$ cat src/rtl/multicycle_control_unit.sv
// Moore sequencer for the multicycle ARM-subset core: state control, ALU/immediate decode,
// NZCV flag register and condition gating. Define UNDEF_TRAP_EN to add the Undef output.
module multicycle_control_unit (
  input  logic       CLK,
  input  logic       RSTn,
  input  logic [3:0] Cond,
  input  logic [1:0] Op,
  input  logic [5:0] Funct,
  input  logic [3:0] Rd,
  input  logic [3:0] ALUFlags,
  output logic       PCWrite,
  output logic       IRWrite,
  output logic       RegWrite,
  output logic       MemWrite,
  output logic       AdrSrc,
  output logic       ALUSrcA,
  output logic [1:0] ALUSrcB,
  output logic [1:0] ResultSrc,
  output logic [1:0] ImmSrc,
  output logic [1:0] RegSrc,
  output logic [1:0] ALUControl,
  output logic [3:0] Flags
`ifdef UNDEF_TRAP_EN
  ,
  output logic       Undef
`endif
);

  typedef enum logic [3:0] {
    FETCH, DECODE, MEMADR, MEMREAD, MEMWB, MEMWRITE, EXECR, EXECI, ALUWB, BRANCH
  } state_t;

  state_t     state, next_state;
  logic       cond_ex, cond_ex_r;
  logic       ir_w, next_pc, regw, memw, aluop, branch, pcs;
  logic [3:0] cmd;
  logic       is_addsub;

  assign cmd       = Funct[4:1];
  assign is_addsub = (cmd == 4'b0100) || (cmd == 4'b0010);

  always_comb begin
    cond_ex = 1'b0;
    case (Cond)
      4'b0000: cond_ex = Flags[2];
      4'b0001: cond_ex = ~Flags[2];
      4'b0010: cond_ex = Flags[1];
      4'b0011: cond_ex = ~Flags[1];
      4'b0100: cond_ex = Flags[3];
      4'b0101: cond_ex = ~Flags[3];
      4'b0110: cond_ex = Flags[0];
      4'b0111: cond_ex = ~Flags[0];
      4'b1000: cond_ex = ~Flags[2] & Flags[1];
      4'b1001: cond_ex = Flags[2] | ~Flags[1];
      4'b1010: cond_ex = ~(Flags[3] ^ Flags[0]);
      4'b1011: cond_ex = Flags[3] ^ Flags[0];
      4'b1100: cond_ex = ~Flags[2] & ~(Flags[3] ^ Flags[0]);
      4'b1101: cond_ex = Flags[2] | (Flags[3] ^ Flags[0]);
      4'b1110: cond_ex = 1'b1;
      default: cond_ex = 1'b0;
    endcase
  end

  always_ff @(posedge CLK or negedge RSTn) begin
    if (!RSTn) state <= FETCH;
    else       state <= next_state;
  end

  // Condition is frozen at decode so the instruction's own flag update cannot gate itself.
  always_ff @(posedge CLK or negedge RSTn) begin
    if (!RSTn) begin
      cond_ex_r <= 1'b0;
      Flags     <= 4'b0000;
    end else begin
      if (state == DECODE) cond_ex_r <= cond_ex;
      if ((state == EXECR || state == EXECI) && cond_ex_r && Funct[0]) begin
        Flags[3:2] <= ALUFlags[3:2];
        if (is_addsub) Flags[1:0] <= ALUFlags[1:0];
      end
    end
  end

  always_comb begin
    next_state = state;
    ir_w       = 1'b0;
    next_pc    = 1'b0;
    AdrSrc     = 1'b0;
    ALUSrcA    = 1'b0;
    ALUSrcB    = 2'b00;
    ResultSrc  = 2'b00;
    regw       = 1'b0;
    memw       = 1'b0;
    aluop      = 1'b0;
    branch     = 1'b0;
    case (state)
      FETCH: begin
        ir_w = 1'b1; next_pc = 1'b1; ALUSrcA = 1'b1; ALUSrcB = 2'b10; ResultSrc = 2'b10;
        next_state = DECODE;
      end
      DECODE: begin
        ALUSrcA = 1'b1; ALUSrcB = 2'b10; ResultSrc = 2'b10;
        case (Op)
          2'b01:   next_state = MEMADR;
          2'b00:   next_state = Funct[5] ? EXECI : EXECR;
          2'b10:   next_state = BRANCH;
          default: next_state = FETCH;
        endcase
      end
      MEMADR: begin
        ALUSrcB = 2'b01;
        next_state = Funct[0] ? MEMREAD : MEMWRITE;
      end
      MEMREAD:  begin AdrSrc = 1'b1; next_state = MEMWB; end
      MEMWB:    begin ResultSrc = 2'b01; regw = 1'b1; next_state = FETCH; end
      MEMWRITE: begin AdrSrc = 1'b1; memw = 1'b1; next_state = FETCH; end
      EXECR:    begin aluop = 1'b1; ALUSrcB = 2'b00; next_state = ALUWB; end
      EXECI:    begin aluop = 1'b1; ALUSrcB = 2'b01; next_state = ALUWB; end
      ALUWB:    begin regw = 1'b1; next_state = FETCH; end
      BRANCH: begin
        ALUSrcB = 2'b01; ResultSrc = 2'b10; branch = 1'b1;
        next_state = FETCH;
      end
      default:  next_state = FETCH;
    endcase
  end

  always_comb begin
    ALUControl = 2'b00;
    if (aluop) begin
      case (cmd)
        4'b0100: ALUControl = 2'b00;
        4'b0010: ALUControl = 2'b01;
        4'b0000: ALUControl = 2'b10;
        4'b1100: ALUControl = 2'b11;
        default: ALUControl = 2'b00;
      endcase
    end
  end

  // Write enables are masked by RSTn so an asynchronous reset kills them in the same cycle.
  assign pcs      = regw & (Rd == 4'd15);
  assign PCWrite  = RSTn & (next_pc | ((branch | pcs) & cond_ex_r));
  assign IRWrite  = RSTn & ir_w;
  assign RegWrite = RSTn & regw & cond_ex_r;
  assign MemWrite = RSTn & memw & cond_ex_r;

  assign ImmSrc = Op;
  assign RegSrc = {Op == 2'b01, Op == 2'b10};

`ifdef UNDEF_TRAP_EN
  assign Undef = (state == DECODE) && ((Cond == 4'b1111) || (Op == 2'b11));
`endif

endmodule

$ cat config.mk
export PLATFORM = ihp-sg13g2
export DESIGN_NAME = multicycle_control_unit
export DESIGN_NICKNAME = d
export VERILOG_FILES = /design/src/rtl/multicycle_control_unit.sv
export SDC_FILE = /design/constraint.sdc
export NUM_CORES = 1
export LEC_CHECK = 0
export BUFFER_PORTS_ARGS = -buffer_cell sg13g2_buf_2
export CAP_MARGIN = 20
export CORE_AREA = 25 25 88 91
export CTS_BUF_LIST = sg13g2_buf_4 sg13g2_buf_8
export DETAILED_ROUTE_END_ITERATION = 8
export DIE_AREA = 0 0 113 116
export GPL_TIMING_DRIVEN = 1
export HOLD_SLACK_MARGIN = 0.08
export PLACE_DENSITY = 0.7
export SETUP_SLACK_MARGIN = 0.3
export SLEW_MARGIN = 40
export SYNTH_ARGS = -nofsm -noshare
export SYNTH_HDL_FRONTEND = slang
export SYNTH_SLANG_ARGS = --single-unit
$ cat constraint.sdc
create_clock -name CLK -period 3.6 [get_ports CLK]
set_input_delay 0.72 -clock CLK [delete_from_list [all_inputs] [get_ports CLK]]
set_output_delay 0.72 -clock CLK [all_outputs]
set_load 0.1 [all_outputs]
==> impl_results.md, run 1 <==
- Placer congestion estimate: approximately 0.57
- Worst EP required: 2.88 ns
- Post-synth cell types: 27
- GR Util Metal3: 5.74%
- Avg WL per Cell: between 20 and 30 um
- Final setup violating endpoints: 0
- Final WL: about 3800 um
- Inserted Diodes: 0
- Max-fanout violation count: 0
- Starting Density: 35.3%
- Slew HR: 90.1%
- Synth top area share: a little under a third
- Top cells by area, synth: dfrbpq_1 31%, xor2_1 5.1%, a21oi_1 4.5%, nor2b_1 4.5%, o21ai_1 4.5%
- Final worst slack: between 1 and 1.5 ns
- Worst IR Drop VDD: 0.00300 V
- # resized after CTS: 0
- CTS buffer count: 3
- Multi-input gate area: 860 um^2
- Skew-Pair Late Insertion Delay: roughly 0.17 ns
- CTS root buf: buf_4
- Yosys top cell by area: dfrbpq_1
- Post-synth design cell area: between 0.001 and 0.0015 mm^2
- Worst Tran Pin Value: 0.247 ns
- Largest net degree at the start of global routing: 9
- YS warnings: 1
- GRT Total Usage: just under 4%
- First-pass DRT Iterations: 5
- CP Max Fanout: 8
- Maximum buffer depth of the clock tree: 2
- Post-Route Skew: 0.00364 ns
- Total negative setup slack: 0 ns
- Die area: between 0.01 and 0.015 mm^2
- Synthesized Nets: 123
- Mapped Cells: roughly 100
- Vias in the first global route: roughly 800
- #FFs+latches synth: 9
- Post-CTS Setup Bufs: 0
- Sequential element share of the synthesized area: a little under a third
- Reg area: 441 um^2
- Metal2 Use GR: roughly a tenth
- Total gr overflow: 0
- Die height: between 100 and 150 um
- Final Max Slew Viols: 0
- Worst setup EP type: output pin
- Worst EP arrival: 1.55 ns
- Unrepaired setup endpoints after global routing: false
- Synth Flop Type: dfrbpq_1
- Power per Cell Area: between 400 and 500 mW/mm^2
- Core Area: 0.00401 mm^2
- PortBufs: 41
- Minimum clock period: around 2.3 ns
- Final Hold Viols: 0
- Die width: ~110 um
- Vias: ~830
- Syn_area_per_cell: approximately 14 um^2
- Fmax: between 0.4 and 0.5 GHz
- Hold Path Class: flop to flop
- Tap cells: 0
- DRC viols: 0
- MaxCap Viol Count: 0
- Routing usage on Metal4: 0%
- Placement Setup Slack: roughly 1.3 ns
- Remaining antenna violation count: 0
- Share of post-route cells with drive strength above 1: 33.3%
- IO Pins: 42
- Clock transition at path regs: ~0.030 ns
- Vias/cell: ~5.7
- Most common cell in the synthesized netlist: dfrbpq_1
- Cts hold-fix bufs: 0
- Outcome: complete, no violations
- Clock Sinks: 9
- First-pass GRT wire length: ~5600 um
- Period utilization: 62.9%
- Starting DRT DRC Count: 56
- Clock H-tree levels: 1
- Setup crit start kind: primary input
- Cell Rows: 17
- Area Growth Syn to Fin: 26.0%
- Crit path kind: primary input to output pin
- CTS tree: built
- Post-detail-place hpwl: about 3300 um
- Leak: ~140 nW
- Busiest grt layer: Metal2
- Final net count: between 150 and 200
- Initial antenna violation count: 0
- Fillcell total: ~280
-- area by class of cell --
class,instances,share of cell area [%]
clock buffers,3,2.44
clock inverters,1,0.305
inverters,5,1.52
multi-input cells,80,48.2
flip-flops and latches,9,24.7
repair buffers,46,22.9
-- registers in the layout, summed over array words and instances (netlist names) --
register	count
Flags	4
cond_ex_r	1
state	4
-- layer usage --
layer / vias to the layer above / wire, um
Metal1: 442 / -
Metal4: 0 / 92
Metal5: - / 0
Metal2: 364 / 2180
Metal3: 19 / 1550
-- cells in the final DEF, fill, tap and decap left out, types with 2 or more instances in the layout --
| cell type | Yosys | layout |
|---|---|---|
| buf_2 | 0 | 41 |
| dfrbpq_1 | 9 | 9 |
| nor2b_1 | 7 | 7 |
| a21oi_1 | 7 | 7 |
| o21ai_1 | 7 | 7 |
| nor2_1 | 7 | 7 |
| nand2_1 | 7 | 7 |
| inv_1 | 5 | 6 |
| xor2_1 | 5 | 5 |
| buf_1 | 6 | 5 |
| nand3_1 | 4 | 4 |
| nor3_1 | 4 | 4 |
| nor4_1 | 4 | 4 |
| and4_1 | 3 | 3 |
| and3_1 | 3 | 3 |
| xnor2_1 | 3 | 3 |
| and2_1 | 3 | 3 |
| mux2_1 | 3 | 3 |
| buf_4 | 0 | 3 |
| nand2b_1 | 2 | 2 |
| a22oi_1 | 2 | 2 |
| a21o_1 | 2 | 2 |
| mux2_2 | 2 | 2 |
-- power breakdown --
group,internal [W],switching (W),total (W)
logic,0.000116,0.000346,0.000462
clock network,0.0000313,0.0000218,0.0000533
registers,0.000186,0.0000279,0.000214
total,0.000333,0.000396,0.000729
-- cells by family after synthesis --
kind of cell	synth area share (%)
xor+xnor	8.20
compound gates	12.3
buf+inv	8.20
simple gates	33.5
flops	31.1
mux	6.66
-- critical path: stages --
cell and delay, ns:
buf_2 0.10, buf_1 0.19, and4_1 0.20, a21o_1 0.11
buf_2 0.21
-- path summary, 6_finish.rpt --
| path | from | end | slack, ns | cells past startpoint |
|---|---|---|---|---|
| min reg2reg | Flags[1]$_DFFE_PN0P_ | Flags[1]$_DFFE_PN0P_ | 0.37 | 2 |
| min in group asynchronous | RSTn | state[2]$_DFF_PN0_ | 0.77 | 1 |
| max | RSTn | PCWrite | 1.33 | 5 |
| min | Flags[1]$_DFFE_PN0P_ | Flags[1]$_DFFE_PN0P_ | 0.37 | 2 |
| max in group asynchronous | RSTn | Flags[3]$_DFFE_PN0P_ | 2.58 | 2 |
| max reg2reg | state[3]$_DFF_PN0_ | Flags[0]$_DFFE_PN0P_ | 2.31 | 5 |
-- per-stage QoR --
| stage | instance area [um^2] | total power (W) | util, % | hold WS (ns) | instances |
|---|---|---|---|---|---|
| 3_5_place_dp | 1740 | 0.000681 | 43.3 | 0.356 | 140 |
| 2_1_floorplan | 1420 | 0.000594 | - | 0.373 | 101 |
| 6_report | 1790 | 0.000729 | 44.5 | 0.370 | 144 |
| 5_1_grt | 1790 | 0.000767 | 44.5 | 0.399 | 144 |
| 3_3_place_gp | 1740 | 0.000672 | 43.3 | 0.342 | 140 |
| 4_1_cts | 1790 | 0.000737 | 44.5 | 0.369 | 144 |
(Power assumes the default switching activity.)
==> run 2, diff against run 1 <==
- ABC_AREA: default -> 1
- clock period: 3.6 -> 1.9 ns (I/O delays scaled with it)
==> impl_results.md, run 2 <==
- Vias/cell: 5.12 (was 5.73)
- Period utilization: 75.1%
- Worst setup EP type: output pin (unchanged)
- Hold Path Class: flop to flop (unchanged)
- Clock H-tree levels: 1 (unchanged)
- Slew HR: 90.9% (was 90.1%)
- Dpl cell area: 0.00170 mm^2 (was 0.00174 mm^2)
- RR Startpoint: state[0]$_DFF_PN0_ (was state[3]$_DFF_PN0_)
- Starting DRT DRC Count: 48 (was 56)
- Metal2 Use GR: 10.4% (was 10.7%)
- Worst EP arrival: 1.05 ns (was 1.55 ns)
- Post-synth cell types: 19 (was 27)
- Starting Density: 33.0% (was 35.3%)
- Top cells by area, synth: dfrbpq_1 33%, nand2_1 14%, nand3_1 9.6%, inv_1 8.2%, nor2_1 7.1% (was dfrbpq_1 31%, xor2_1 5.1%, a21oi_1 4.5%, nor2b_1 4.5%, o21ai_1 4.5%)
- R2R cell count: 7 (was 5)
- Tap cells: 0 (unchanged)
- # resized after CTS: 0 (unchanged)
- Worst EP required: 1.52 ns (was 2.88 ns)
- PortBufs: 41 (unchanged)
- Cell Rows: 17 (unchanged)
- Final net count: 186 (was 167)
- Skew-Pair Late Insertion Delay: 0.16 ns (was 0.17 ns)
- Remaining antenna violation count: 0 (unchanged)
- Total gr overflow: 0 (unchanged)
- GR Util Metal3: 5.49% (was 5.74%)
- Crit path kind: flop to output pin (was primary input to output pin)
- Outcome: complete, no violations (unchanged)
- Internal reg-to-reg setup slack: 0.95 ns (was 2.31 ns)
- Total negative setup slack: 0 ns (unchanged)
- Clock transition at path regs: 0.04 ns (was 0.03 ns)
- Min-delay src: Flags[1]$_DFFE_PN0P_ (unchanged)
- Final setup violating endpoints: 0 (unchanged)
- Core Area: 0.00401 mm^2 (unchanged)
- Final Instance Count excl. Fillers: 163 (was 144)
- Top flop regs: Flags x4, state x4, cond_ex_r x1 (unchanged)
- Post-Route Skew: 0.00169 ns (was 0.00364 ns)
- Setup crit start kind: flop (was primary input)
- Vias: 835 (was 825)
- First-pass GRT wire length: 5630 um (was 5570 um)
- Most common cell after layout, fill and taps aside: buf_2 (unchanged)
- Leak: 145 nW (was 143 nW)
- Yosys top cell by area: dfrbpq_1 (unchanged)
- Post-synth top cells: 26 x nand2_1, 20 x inv_1, 14 x nand3_1
- Hold worst-path end: Flags[1]$_DFFE_PN0P_ (unchanged)
- Die width: 113 um (unchanged)
- Sequential element share of the synthesized area: 33.3% (was 31.1%)
- Die area: 0.0131 mm^2 (unchanged)
- DRC viols: 0 (unchanged)
- Mapped Cells: 120 (was 101)
- Inserted Diodes: 0 (unchanged)
- MaxCap Viol Count: 0 (unchanged)
- Fmax: approximately 0.70 GHz
- Cts hold-fix bufs: 0 (unchanged)
- Final Max Slew Viols: 0 (unchanged)
- Fin area: 0.00175 mm^2 (was 0.00179 mm^2)
- Max-fanout violation count: 0 (unchanged)
- CTS tree: built (unchanged)
- IO Pins: 42 (unchanged)
- Synthesized Nets: 142 (was 123)
- Total power: 0.00129 W (was 0.000729 W)
- Die height: 116 um (unchanged)
- Worst Tran Pin Value: 0.229 ns (was 0.247 ns)
- Busiest grt layer: Metal2 (unchanged)
- First-pass DRT Iterations: 4 (was 5)
- Initial antenna violation count: 0 (unchanged)
- Avg WL per Cell: 21.8 um (was 26.5 um)
- Final WL: 3560 um (was 3820 um)
- Placed Cells: 159 (was 140)
- Commonest non-fill, non-tap cells in the layout: 41 x buf_2, 25 x nand2_1, 21 x inv_1, 14 x nand3_1, 12 x nor2_1 (was 41 x buf_2, 9 x dfrbpq_1)
- YS warnings: 1 (unchanged)
- Placer congestion estimate: 0.515 (was 0.573)
- Synth top area share: 33.3% (was 31.1%)
- Syn_area_per_cell: 11.0 um^2 (was 14.0 um^2)
- Clock Sinks: 9 (unchanged)
- Post-synth design cell area: 0.00132 mm^2 (was 0.00142 mm^2)
- Unrepaired setup endpoints after global routing: false (unchanged)
- Post-detail-place hpwl: 3180 um (was 3300 um)
- Maximum buffer depth of the clock tree: 2 (unchanged)
- #FFs+latches synth: 9 (unchanged)
- Vias in the first global route: 873 (was 821)
- CP Max Fanout: 7 (was 8)
- GRT Total Usage: 3.86% (was 3.98%)
- Synth Flop Type: dfrbpq_1 (unchanged)
- Area Growth Syn to Fin: 31.8% (was 26.0%)
- RR Endpoint: state[0]$_DFF_PN0_ (was Flags[0]$_DFFE_PN0P_)
- CTS buffer count: 3 (unchanged)
- Minimum clock period: 1.43 ns
- Most common cell in the synthesized netlist: nand2_1 (was dfrbpq_1)
- Hold path depth: 2 (unchanged)
- Largest net degree at the start of global routing: 8 (was 9)
- Final Hold Viols: 0 (unchanged)
- Routing usage on Metal4: 0% (unchanged)
- CTS root buf: buf_4 (unchanged)
- Share of post-route cells with drive strength above 1: 34.4% (was 33.3%)
- Power per Cell Area: 737 mW/mm^2 (was 409 mW/mm^2)
- Post-CTS Setup Bufs: 0 (unchanged)
- Fillcell total: 282 (was 276)
- Worst IR Drop VDD: 0.0134 V (was 0.00300 V)
## run 2: changes by cell type after synthesis, sizes merged, moves of 3 or more
cell   delta
mux2      -4
and2      -3
nand2    +20
xor2      -5
inv      +19
xnor2     -3
nor4      -5
nand3    +10
nor2b     -5
nor2      +9
buf       -4
## run 2: metrics by stage
stage               hold WS [ns]  worst slack [ns]  util [%]
floorplan                  0.299           -0.0301         -
global placement           0.320             0.504      42.3
detailed placement         0.330             0.478      42.3
CTS                        0.343             0.470      43.5
global route               0.378             0.390      43.5
finish                     0.334             0.472      43.5
## run 2: worst max-delay path: stages, from the launching register on
cell	delay (ns)
dfrbpq_1	0.24
nor2_1	0.10
inv_1	0.07
nor3_2	0.11
a21oi_1	0.08
o21ai_1	0.04
buf_2	0.23
## run 2: cell families after synthesis
group / share of synthesized area (%)
AOI/OAI and AO/OA: 10.3
buffers and inverters: 12.3
DFF: 33.3
muxes: 1.37
and+or+nand+nor: 42.7
## run 2: final cells by class
cell class,instances,area [um^2],share of cell area [%]
clock buffer,3,43.5,2.49
clock inverter,1,5.44,0.312
inverter,24,142,8.11
multi-input combinational,84,735,42.1
sequential,9,441,25.3
timing repair buffer,42,379,21.7
## run 2: worst max-delay path by stage
stage                  startpoint      end  slack, ns
6_report       state[1]$_DFF_PN0_  PCWrite       0.47
2_1_floorplan                RSTn  PCWrite      -0.03
5_1_grt        state[1]$_DFF_PN0_  PCWrite       0.39
3_5_place_dp                 RSTn  PCWrite       0.48
4_1_cts        state[1]$_DFF_PN0_  PCWrite       0.47
3_3_place_gp                 RSTn  PCWrite       0.50
## run 2: metal layers
layer	part of all wire (%)	routed length, um	vias up
Metal3	38	1370	4
Metal2	61	2180	363
Metal4	0.22	8	0
Metal1	-	-	468
Metal5	0	0	-
## run 2: where the power goes
part | internal [W] | switching [W] | total (W)
combinational | 0.000171 | 0.000626 | 0.000797
sequential | 0.000342 | 0.0000485 | 0.000390
clock | 0.0000593 | 0.0000406 | 0.000100
==> run 3, diff against run 2 <==
- clock period: 1.9 -> 1.2 ns (I/O delays scaled with it)
==> impl_results.md, run 3 (synthesized netlist as in run 2, its figures left out) <==
- Largest net degree at the start of global routing: 9 (was 8)
- Fin area: 0.00235 mm^2 (was 0.00175 mm^2)
- Die height: 116 um (unchanged)
- RR Endpoint: Flags[1]$_DFFE_PN0P_ (was state[0]$_DFF_PN0_)
- Placer congestion estimate: 0.523 (was 0.515)
- Final Hold Viols: 0 (unchanged)
- Vias/cell: 5.24 (was 5.12)
- Period utilization: 104%
- Post-detail-place hpwl: 3330 um (was 3180 um)
- CTS root buf: buf_4 (unchanged)
- Setup crit start kind: flop (unchanged)
- Worst IR Drop VDD: 0.0102 V (was 0.0134 V)
- Core Util, Final: 58.5% (was 43.5%)
- Clock transition at path regs: 0.04 ns (about the same)
- Area Growth Syn to Fin: 77.1% (was 31.8%)
- Final Instance Count excl. Fillers: 184 (was 163)
- Clock H-tree levels: 1 (unchanged)
- Worst Tran Pin Value: 0.221 ns (was 0.229 ns)
- Die width: 113 um (unchanged)
- Skew-Pair Late Insertion Delay: 0.16 ns (about the same)
- Most common cell after layout, fill and taps aside: buf_2 (unchanged)
- R2R cell count: 8 (was 7)
- Failing checks: negative setup slack
- Power per Cell Area: 1160 mW/mm^2 (was 737 mW/mm^2)
- Final worst slack: -0.0538 ns (was 0.472 ns)
- Worst EP required: 0.96 ns (was 1.52 ns)
- Tap cells: 0 (unchanged)
- Final setup violating endpoints: 8 (was 0)
- Min-delay src: ALUFlags[3] (was Flags[1]$_DFFE_PN0P_)
- Outcome: complete, but fails checks (was complete, no violations)
- Vias: 965 (was 835)
- Cts hold-fix bufs: 0 (unchanged)
- Placement Setup Slack: 0.0423 ns (was 0.478 ns)
- First-pass DRT Iterations: 4 (unchanged)
- Reg power frac: 23.3% (was 30.3%)
- Hold path depth: 3 (was 2)
- Final net count: 207 (was 186)
- Fillcell total: 230 (was 282)
- Die area: 0.0131 mm^2 (unchanged)
- Net Sw Frac: 49.4% (was 55.5%)
- Placed Cells: 161 (was 159)
- Avg WL per Cell: 24.5 um (was 21.8 um)
- Cell Rows: 17 (unchanged)
- Remaining antenna violation count: 0 (unchanged)
- Power share of the clock group: 5.8% (was 7.8%)
- Maximum buffer depth of the clock tree: 2 (unchanged)
- Starting Density: 33.0% (unchanged)
- Initial antenna violation count: 0 (unchanged)
- Share of post-route cells with drive strength above 1: 55.4% (was 34.4%)
- Leak: 126 nW (was 145 nW)
- GRT Total Usage: 4.75% (was 3.86%)
- Starting DRT DRC Count: 57 (was 48)
- IO Pins: 42 (unchanged)
- PortBufs: 41 (unchanged)
- CTS buffer count: 3 (unchanged)
- Worst EP arrival: 1.01 ns (was 1.05 ns)
- Vias in the first global route: 968 (was 873)
- DRC viols: 0 (unchanged)
- CP Max Fanout: 3 (was 7)
- Max-fanout violation count: 0 (unchanged)
- Pint: 0.00138 W (was 0.000572 W)
- NetSw: 0.00135 W (was 0.000715 W)
- Hold Path Class: primary input to flop (was flop to flop)
- Crit path kind: flop to output pin (unchanged)
- CTS tree: built (unchanged)
- Minimum clock period: between 1 and 1.5 ns
- Core Area: 0.00401 mm^2 (unchanged)
- First-pass GRT wire length: 6630 um (was 5630 um)
- Post-Route Skew: 0.000475 ns (was 0.00169 ns)
- MaxCap Viol Count: 0 (unchanged)
- Total gr overflow: 0 (unchanged)
- Hold worst-path end: Flags[3]$_DFFE_PN0P_ (was Flags[1]$_DFFE_PN0P_)
- Unrepaired setup endpoints after global routing: true (was false)
- RR Startpoint: state[2]$_DFF_PN0_ (was state[0]$_DFF_PN0_)
- Slew HR: 91.2% (was 90.9%)
- Fmax: 0.798 GHz
- Dpl cell area: 0.00193 mm^2 (was 0.00170 mm^2)
- Clock Sinks: 9 (unchanged)
- Combinational Power Share: 71.0% (was 61.9%)
- Final Max Slew Viols: 0 (unchanged)
- Inserted Diodes: 0 (unchanged)
- Final WL: 4500 um (was 3560 um)
- Worst setup EP type: output pin (unchanged)
- Internal reg-to-reg setup slack: 0.23 ns (was 0.95 ns)
- Top flop regs: Flags x4, state x4, cond_ex_r x1 (unchanged)
- Commonest non-fill, non-tap cells in the layout: 32 x buf_2, 20 x nand2_1, 16 x buf_1, 14 x nand3_1, 13 x nor2_2 (was 41 x buf_2, 25 x nand2_1, 21 x inv_1, 14 x nand3_1, 12 x nor2_1)
## run 3: timing repair
item,4_1_cts,5_1_grt
cloned,0,0
gates resized for setup,32,9
setup endpoints to repair,17,21
hold endpoints to repair,0,0
setup buffers,16,3
pin swaps,12,12
## run 3: through the flow
step	setup TNS, ns	hold slack, ns	total power, W
after floorplan	-0.941	0.290	0.00172
after global placement	0	0.310	0.00206
after detailed placement	0	0.323	0.00208
after CTS	-0.0100	0.252	0.00258
after global routing	-0.829	0.255	0.00284
final	-0.198	0.253	0.00272
## run 3: layout make-up
class,count,area [um^2],area share (%)
clock buffers,3,43.5,1.86
inverters,24,178,7.58
multi-input cells,84,826,35.2
clock inverters,1,5.44,0.232
flip-flops and latches,9,455,19.4
repair buffers,63,838,35.7
## run 3: worst max-delay path by stage
stage                            start  slack [ns]  endpoint  cells after the start
floorplan           state[2]$_DFF_PN0_       -0.49   PCWrite                      6
global placement                  RSTn         0.1   PCWrite                      6
detailed placement                RSTn        0.04   PCWrite                      6
CTS                 state[2]$_DFF_PN0_       -0.01   PCWrite                      7
global route        state[0]$_DFF_PN0_       -0.13   PCWrite                      5
finish              state[3]$_DFF_PN0_       -0.05   PCWrite                      6
## run 3: power by group through the flow
stage	Clock (W)	Sequential, W	Combinational (W)
global route	0.000175	0.000648	0.00202
finish	0.000157	0.000634	0.00193
global placement	0	0.000636	0.00143
detailed placement	0	0.000638	0.00144
floorplan	0	0.000735	0.000988
CTS	0.000159	0.000627	0.00180
## run 3: routing by layer
layer   wire length [um]  vias up  global-route usage, %
Metal1                 -      512                      -
Metal2              2670      427                   13.4
Metal3              1670       26                   6.10
Metal4               152        0                  0.246
Metal5                 0        -                      0
## run 3: critical path, stage by stage, from the launching register on
cell and delay [ns]:
dfrbpq_2 0.20, nor2b_2 0.14, nor2_2 0.06, nor3_2 0.11, a21oi_2 0.08, o21ai_1 0.11, buf_16 0.15
